[config.mk]
export PLATFORM = asap7
export DESIGN_NAME = digit_scan_ctrl
export DESIGN_NICKNAME = d
export VERILOG_FILES = /design/src/rtl/scan_pkg.sv /design/src/rtl/slot_counter.sv /design/src/rtl/digit_scan_ctrl.sv
export SDC_FILE = /design/constraint.sdc
export NUM_CORES = 1
export LEC_CHECK = 0
export ABC_CLOCK_PERIOD_IN_PS = 890
export BUFFER_PORTS_ARGS = -buffer_cell BUFx2_ASAP7_75t_R
export CORE_ASPECT_RATIO = 0.5
export CORE_MARGIN = 1
export CORE_UTILIZATION = 35
export CORNER = WC
export CTS_BUF_LIST = BUFx4_ASAP7_75t_R BUFx8_ASAP7_75t_R
export DETAILED_ROUTE_END_ITERATION = 6
export PLACE_DENSITY = 0.63
export SLEW_MARGIN = 20
export SYNTH_ARGS = -nofsm -noshare
export SYNTH_HDL_FRONTEND = slang
export SYNTH_HIERARCHICAL = 1
export SYNTH_MINIMUM_KEEP_SIZE = 0
export SYNTH_SLANG_ARGS = --single-unit
[constraint.sdc]
# times in ps, capacitances in fF
create_clock -name clk -period 890 [get_ports clk]
set_input_delay 44.5 -clock clk [delete_from_list [all_inputs] [get_ports clk]]
set_output_delay 44.5 -clock clk [all_outputs]
set_load 2 [all_outputs]
[src/rtl/scan_pkg.sv]
// Shared types and default timing constants for the digit scan controller.
//   scan_state_t      : controller state encoding (IDLE, BLANK, SHOW)
//   SCAN_SLOT_CYCLES  : default clocks per digit slot (1 kHz/digit at 100 MHz)
//   SCAN_BLANK_CYCLES : default leading blank clocks of each slot
package scan_pkg;

  typedef enum logic [1:0] {
    IDLE  = 2'd0,
    BLANK = 2'd1,
    SHOW  = 2'd2
  } scan_state_t;

  localparam int unsigned SCAN_SLOT_CYCLES  = 100000;
  localparam int unsigned SCAN_BLANK_CYCLES = 1000;

endpackage

[src/rtl/slot_counter.sv]
// Modulo-N up-counter with synchronous clear, count enable and terminal-count
// flag.
//   clk : clock, rising edge
//   clr : synchronous clear to 0 (wins over inc)
//   inc : count enable; wraps N-1 -> 0
//   cnt : current count
//   tc  : high while cnt == N-1
module slot_counter #(
  parameter int unsigned N = 8,
  parameter int unsigned W = 3
) (
  input  logic         clk,
  input  logic         clr,
  input  logic         inc,
  output logic [W-1:0] cnt,
  output logic         tc
);

  assign tc = (cnt == W'(N - 1));

  always_ff @(posedge clk) begin
    if (clr) begin
      cnt <= '0;
    end else if (inc) begin
      cnt <= tc ? '0 : cnt + W'(1);
    end
  end

endmodule

[src/rtl/digit_scan_ctrl.sv]
// Time-multiplexing controller for a 4-digit display. Drives the select and
// enable of the downstream 2-to-4 decoder, stepping through digits 0..3 with a
// blanking interval at the start of every slot and a per-digit enable mask.
//   clk        : system clock, rising edge
//   rst        : synchronous reset, active-high
//   run        : scan enable; 0 freezes sel and blanks the display
//   digit_mask : bit i enables digit i
//   sel        : current digit index (decoder in)
//   en         : decoder enable
//   slot_tick  : one-cycle pulse on every digit advance
module digit_scan_ctrl
  import scan_pkg::*;
#(
  parameter int unsigned SLOT_CYCLES  = SCAN_SLOT_CYCLES,
  parameter int unsigned BLANK_CYCLES = SCAN_BLANK_CYCLES,
  parameter int unsigned CNT_W        = 17
) (
  input  logic       clk,
  input  logic       rst,
  input  logic       run,
  input  logic [3:0] digit_mask,
  output logic [1:0] sel,
  output logic       en,
  output logic       slot_tick
);

  scan_state_t      state_q, state_d;
  logic [1:0]       sel_d;
  logic [1:0]       sel_inc;
  logic             en_d;
  logic             tick_d;
  logic [CNT_W-1:0] cnt;
  logic             slot_end;
  logic             cnt_clr;
  logic             blank_done;

  // Counter sits at 0 while idle or stopped so a restart gets a fresh slot.
  assign cnt_clr = rst | ~run | (state_q == IDLE);

  slot_counter #(
    .N (SLOT_CYCLES),
    .W (CNT_W)
  ) u_slot_counter (
    .clk (clk),
    .clr (cnt_clr),
    .inc (1'b1),
    .cnt (cnt),
    .tc  (slot_end)
  );

  assign blank_done = (cnt == CNT_W'(BLANK_CYCLES - 1));
  assign sel_inc    = sel + 2'd1;

  // en is loaded for the state being entered, so a slot shows exactly
  // BLANK_CYCLES clocks of en=0 followed by SLOT_CYCLES-BLANK_CYCLES of mask.
  always_comb begin
    state_d = state_q;
    sel_d   = sel;
    en_d    = 1'b0;
    tick_d  = 1'b0;
    if (!run) begin
      state_d = IDLE;
    end else begin
      case (state_q)
        IDLE: begin
          if (BLANK_CYCLES == 0) begin
            state_d = SHOW;
            en_d    = digit_mask[sel];
          end else begin
            state_d = BLANK;
          end
        end
        BLANK: begin
          if (blank_done) begin
            state_d = SHOW;
            en_d    = digit_mask[sel];
          end
        end
        SHOW: begin
          en_d = digit_mask[sel];
          if (slot_end) begin
            sel_d  = sel_inc;
            tick_d = 1'b1;
            if (BLANK_CYCLES == 0) begin
              en_d = digit_mask[sel_inc];
            end else begin
              state_d = BLANK;
              en_d    = 1'b0;
            end
          end
        end
        default: state_d = IDLE;
      endcase
    end
  end

  always_ff @(posedge clk) begin
    if (rst) begin
      state_q   <= IDLE;
      sel       <= '0;
      en        <= 1'b0;
      slot_tick <= 1'b0;
    end else begin
      state_q   <= state_d;
      sel       <= sel_d;
      en        <= en_d;
      slot_tick <= tick_d;
    end
  end

endmodule

==> impl_metrics.yaml, run 1 <==
outcome:
  status: "finished clean"
logic_synthesis:
  yosys-top-cells-area: "DFFHQNx1, INVx1, OR3x1, OR4x1, OAI21x1"
  yosysTopAreaCell: "DFFHQNx1"
  ys_ff_latch: 23
  synth_top_area_frac: 0.3448
  async_flop_share: 0
  synth_ff_type: "DFFHQNx1"
  seq_area_frac_synth: 0.3448
  yosys_warnings: 33
  syn_inst: 165
  syn_area_per_cell_um2: 0.1179
  synth_cell_type_count: 30
  synth_area_um2: 19.45
floorplan:
  start_util: 0.3619
  rows: 19
  io_pins: 11
  core_um2: 53.74
  fp.dieW_um: 12.54
  die-area_um2: 91.19
  die_y_um: 7.271
setup_path:
  worstReg2RegStart: "u_slot_counter/cnt[8]$_SDFFE_PP0P_"
  crit_arrival_ps: 563
  crit_family: "simple AND/OR/NAND/NOR gates"
  critPathMaxFanout: 6
  critical_path.most_common_cell: "INVx1"
  crit_buf_inv: 3
  path_class: "reg -> reg"
  cp-start-kind: "flip-flop"
  worst_setup_path_end_kind: "flip-flop"
  cp_data_required_time_ps: 949
  startpoint: "u_slot_counter/cnt[8]$_SDFFE_PP0P_"
  critical_path.max_stage_delay_ps: 107
  crit_path_top_delay_cell: "DFFHQNx1"
  rrSetupSlack_ps: 386
  crit_chain: "INVx1 > OR5x1 > OR4x1 > INVx1 > INVx1 > OR4x1 > XNOR2x2 > AND2x2"
min_path:
  hold_class: "in -> reg"
  hp-start: "rst"
cells_and_area:
  diodes: 0
  final_util: 0.3988
  drive_gt1_frac: 0.2291
  area_delta_synth_final_pct: 10.19
  nets: 187
place:
  place.gp.congestion: 0.5322
  post-place-ws_ps: 389.4
  io_buffers: 10
  dpl.hpwl_um: 257.4
grt:
  track_usage: 0.04896
  grt_max_degree: 13
  first_global_vias: 1268
  grt_pass1_wl_um: 572
  grt_overflow: 0
sta:
  fin_skew_ps: 3.347
  slew_viol_final: 0
  final.setup.tns_ps: 0
  slew_headroom: 0.6516
  hold_viol: 0
  worst_pin_slew_ps: 111.5
  max_freq_mhz: 1985
  fin_ws_ps: 386.2
  setup_violations: 0
  finalCriticalPeriod_ps: 503.8
  rsz0062_at_grt: "no"
  post-route-period-util: 0.5660
cts:
  h-tree-depth: 1
  cts_tree: "built"
  clk_latency_ps: 76
  clock_sinks: 23
  cts_buffers: 3
  root_buffer: "BUFx4"
  clk_path_buf_depth: 2
  cts.reportedPaths.clkPinSlew_ps: 37
drt:
  postRouteAntennaNets: 0
  wirelength_um: 336
  drc: 0
  post_drt_wl_per_cell_um: 1.548
  vias: 1384
  drt_iter0_drc: 32
  dr.pass1.iters: 2
  via_per_inst: 6.378
pwr:
  power.density_nw_per_um2: 1843
  design_power_total_w: 0.00003951
  peakVddDrop_uv: 803.0
  power.leakage_nw: 251.9
flow_run:
  maxCapViolCount: 0
## where the power goes
group	internal (W)	switching [W]
clock	0.00000633	0.00000715
combinational	0.000000808	0.000000865
sequential	0.0000240	0.0000000989
total	0.0000311	0.00000811
## logic make-up (layout without fill, tap and decap cells)
logic type | count (synthesis) | in the layout | synth area share
other | 1 | 5 | 0.002249
AOI/OAI and AO/OA | 26 | 26 | 0.1702
xor gates and xnor gates | 5 | 5 | 0.04198
buffers and inverters | 43 | 53 | 0.1124
DFF | 23 | 23 | 0.3448
and+or+nand+nor | 67 | 67 | 0.3283
## synth_stat cells, types with 4 or more instances
cell,n
OR2x2,4
OR5x1,4
AND2x2,5
AO21x1,6
NOR2x1,6
INVx1,37
AND3x1,9
OR4x1,10
NAND2x1,8
DFFHQNx1,23
OA211x2,4
OAI21x1,7
OR3x1,12
XNOR2x2,4
## repair_timing
| action | CTS | global route |
|---|---|---|
| resized for setup | 0 | 0 |
| hold buffers | 1 | 0 |
| hold endpoints to repair | 1 | 0 |
| setup buffers | 0 | 0 |
## registers in the layout, indices dropped and copies added, names as in the netlist
signal / cells
u_slot_counter/cnt: 17
state_q: 2
en: 1
slot_tick: 1
sel: 2
## layout make-up
| class | count | area [µm²] |
|---|---|---|
| well taps | 38 | 1.108 |
| fillers | 272 | 32.31 |
| tie cells | 5 | 0.2187 |
| inverters | 38 | 1.677 |
| clock buffers | 4 | 0.4082 |
| repair buffers | 11 | 0.8019 |
| multi-input cells | 98 | 10.51 |
| flip-flops and latches | 23 | 6.707 |
## metrics by stage
stage                     hold WS [ps]  std cells  area (µm²)
after floorplan                  39.85        169       19.62
after global placement           71.28        212       20.95
after detailed placement         68.55        212       20.95
after CTS                        3.468        217       21.43
after global routing             3.556        217       21.43
final                            4.106        217       21.43
## cell usage in the layout, fill, tap and decap left out
master | Yosys | final
AND2x2 | 5 | 5
AND3x1 | 9 | 9
AND4x1 | 2 | 2
AND5x1 | 3 | 3
AO21x1 | 6 | 6
AO31x2 | 1 | 1
AOI211x1 | 1 | 1
AOI21x1 | 3 | 3
AOI221x1 | 1 | 1
BUFx2 | 3 | 11
BUFx4 | 0 | 4
DFFHQNx1 | 23 | 23
INVx1 | 37 | 37
INVx2 | 1 | 1
NAND2x1 | 8 | 8
NOR2x1 | 6 | 6
OA211x2 | 4 | 4
OA21x2 | 1 | 1
OA31x2 | 2 | 2
OAI21x1 | 7 | 7
OR2x2 | 4 | 4
OR2x4 | 1 | 1
OR3x1 | 12 | 12
OR4x1 | 10 | 10
OR4x2 | 1 | 1
OR5x1 | 4 | 4
OR5x2 | 2 | 2
TIEHIx1 | 1 | 5
XNOR2x1 | 1 | 1
XNOR2x2 | 4 | 4
## path summary, 6_finish.rpt
path	end	depth (start not counted)
setup / recovery	sel[0]$_SDFFE_PP0P_	8
setup reg to reg	sel[0]$_SDFFE_PP0P_	8
hold reg to reg	u_slot_counter/cnt[11]$_SDFFE_PP0P_	1
hold / removal	slot_tick$_SDFF_PP0_	3
## tightest hold or removal path, cell delays in order
cell and delay (ps):
BUFx2 19, BUFx2 26, NOR2x1 15
## layer usage
| layer | global-route usage | vias up | wire length [µm] |
|---|---|---|---|
| M7 | 0 | - | 0 |
| M6 | 0 | 0 | 0 |
| M5 | 0.009761 | 0 | 5 |
| M4 | 0.01921 | 8 | 28 |
| M3 | 0.09515 | 65 | 152 |
| M2 | 0.1137 | 730 | 149 |
| M1 | - | 581 | - |
Note: power is estimated with default switching activity, not from simulation.
==> run 2, diff against run 1 <==
ABC_CLOCK_PERIOD_IN_PS = 500   (was 890)
clock period = 500 ps   (was 890 ps; I/O delays follow)
==> impl_metrics.yaml, run 2 (synthesized netlist as in run 1, its figures left out) <==
setup_path:
  crit_arrival_ps: 518
  critPathMaxFanout: 4
  worstReg2RegStart: "u_slot_counter/cnt[11]$_SDFFE_PP0P_"
  crit_family: "simple AND/OR/NAND/NOR gates"
  worst_setup_path_end_kind: "flip-flop"
  critical_path.max_stage_delay_ps: 88
  crit_chain: "NAND2x1 > OR5x1 > OR4x1 > INVx1 > INVx1 > OR4x1 > XNOR2x2 > AND2x2"
  crit_path_top_delay_cell: "DFFHQNx1"
  path_class: "reg -> reg"
  cp_data_required_time_ps: 559
  startpoint: "u_slot_counter/cnt[11]$_SDFFE_PP0P_"
  crit_buf_inv: 2
  cp-start-kind: "flip-flop"
sta:
  slew_viol_final: 0
  hold_viol: 0
  post-route-period-util: 0.9171
  rsz0062_at_grt: "no"
  setup_violations: 0
  worst_pin_slew_ps: 115.2
  max_freq_mhz: 2181
  final.setup.tns_ps: 0
  hold_slack_ps: 8.367
  fin_skew_ps: 4.388
  finalCriticalPeriod_ps: 458.6
  slew_headroom: 0.6399
cells_and_area:
  finalNonFillerCells: 234
  diodes: 0
  fillers: 288
  largest_register_ffs: 17
  nets: 204
  final_util: 0.4219
  seq_area_um2: 6.707
  top_register: "u_slot_counter/cnt"
  top_regs: "u_slot_counter/cnt x17, sel x2, state_q x2"
  area_delta_synth_final_pct: 16.57
  drive_gt1_frac: 0.2959
  final_cell_mix: "INVx1, BUFx2, DFFHQNx1"
  layout_commonest_cell: "INVx1"
  multi_input_area_um2: 10.51
drt:
  drt_iter0_drc: 45
  dr_wl_m3_um: 167
  dr.pass1.iters: 2
  m4_length_um: 32
  post_drt_wl_per_cell_um: 1.538
  vias: 1439
  wl_m2_um: 155
  highest_layer: "M5"
  via_per_inst: 6.150
  drc: 0
  postRouteAntennaNets: 0
  wirelength_um: 360
floorplan:
  fp.dieW_um: 12.54
  die_y_um: 7.271
  io_pins: 11
  die-area_um2: 91.19
  rows: 19
  core_um2: 53.74
  start_util: 0.3619
cts:
  h-tree-depth: 1
  cts_resized: 0
  clk_path_buf_depth: 2
  cts_tree: "built"
  cts_setup_buffers: 0
  cts_buffers: 3
  clock_sinks: 23
  root_buffer: "BUFx4"
  clk_latency_ps: 76
  cts.reportedPaths.clkPinSlew_ps: 37
min_path:
  hold_class: "in -> reg"
  hp-start: "rst"
grt:
  grt_overflow: 0
  first_global_vias: 1357
  track_usage: 0.05247
  grt_max_degree: 13
  grt_pass1_wl_um: 612
place:
  dp.cells: 227
  place.gp.congestion: 0.5484
  io_buffers: 10
  dpl.hpwl_um: 291.4
pwr:
  design_power_total_w: 0.00007030
  power.leakage_nw: 277.5
  power.density_nw_per_um2: 3101
  peakVddDrop_uv: 1569
outcome:
  status: "finished clean"
flow_run:
  maxCapViolCount: 0
[run 2: cell count changes in the layout (fill, tap and decap cells not counted), sizes merged]
cell and change:
BUF +17
[run 2: final cells by class]
cell class,count,area share
multi-input cells,98,0.4637
flip-flops and latches,23,0.2958
repair buffers,28,0.09003
inverters,38,0.07395
well taps,38,0.04887
clock buffers,4,0.01801
tie cells,5,0.009646
[run 2: final timing paths]
path                          end  slack [ps]  cells after the start
max           sel[0]$_SDFFE_PP0P_          41                      8
min          slot_tick$_SDFF_PP0_           8                      4
max reg2reg   sel[0]$_SDFFE_PP0P_          41                      8
min reg2reg   sel[1]$_SDFFE_PP0P_         109                      2
[run 2: worst register-to-register path: cells and delay by family, from the launching register on]
| kind | cells | stage delay [ps] |
|---|---|---|
| XOR/XNOR | 1 | 52 |
| buffers and inverters | 2 | 40 |
| flip-flops | 1 | 88 |
| AND/OR/NAND/NOR | 5 | 262 |
[run 2: what timing repair did]
item,in CTS,in global routing
setup endpoints to repair,0,0
hold buffers,3,0
hold endpoints to repair,5,0
[run 2: power breakdown]
group	internal, W	total [W]	switching (W)
clock network	0.0000113	0.0000239	0.0000126
registers	0.0000427	0.0000429	0.000000129
logic	0.00000162	0.00000348	0.00000165
[run 2: metal layers]
metal | track usage | vias up
M3 | 0.1093 | 67
M6 | 0 | 0
M1 | - | 615
M7 | 0 | -
M2 | 0.1169 | 755
M4 | 0.01665 | 2
M5 | 0.01122 | 0
[run 2: through the flow]
step           worst slack, ps  instance area [µm²]
3_3_place_gp             47.39                22.05
4_1_cts                  38.55                22.67
3_5_place_dp             41.76                22.05
6_report                 41.45                22.67
2_1_floorplan            18.06                19.62
5_1_grt                  26.79                22.67
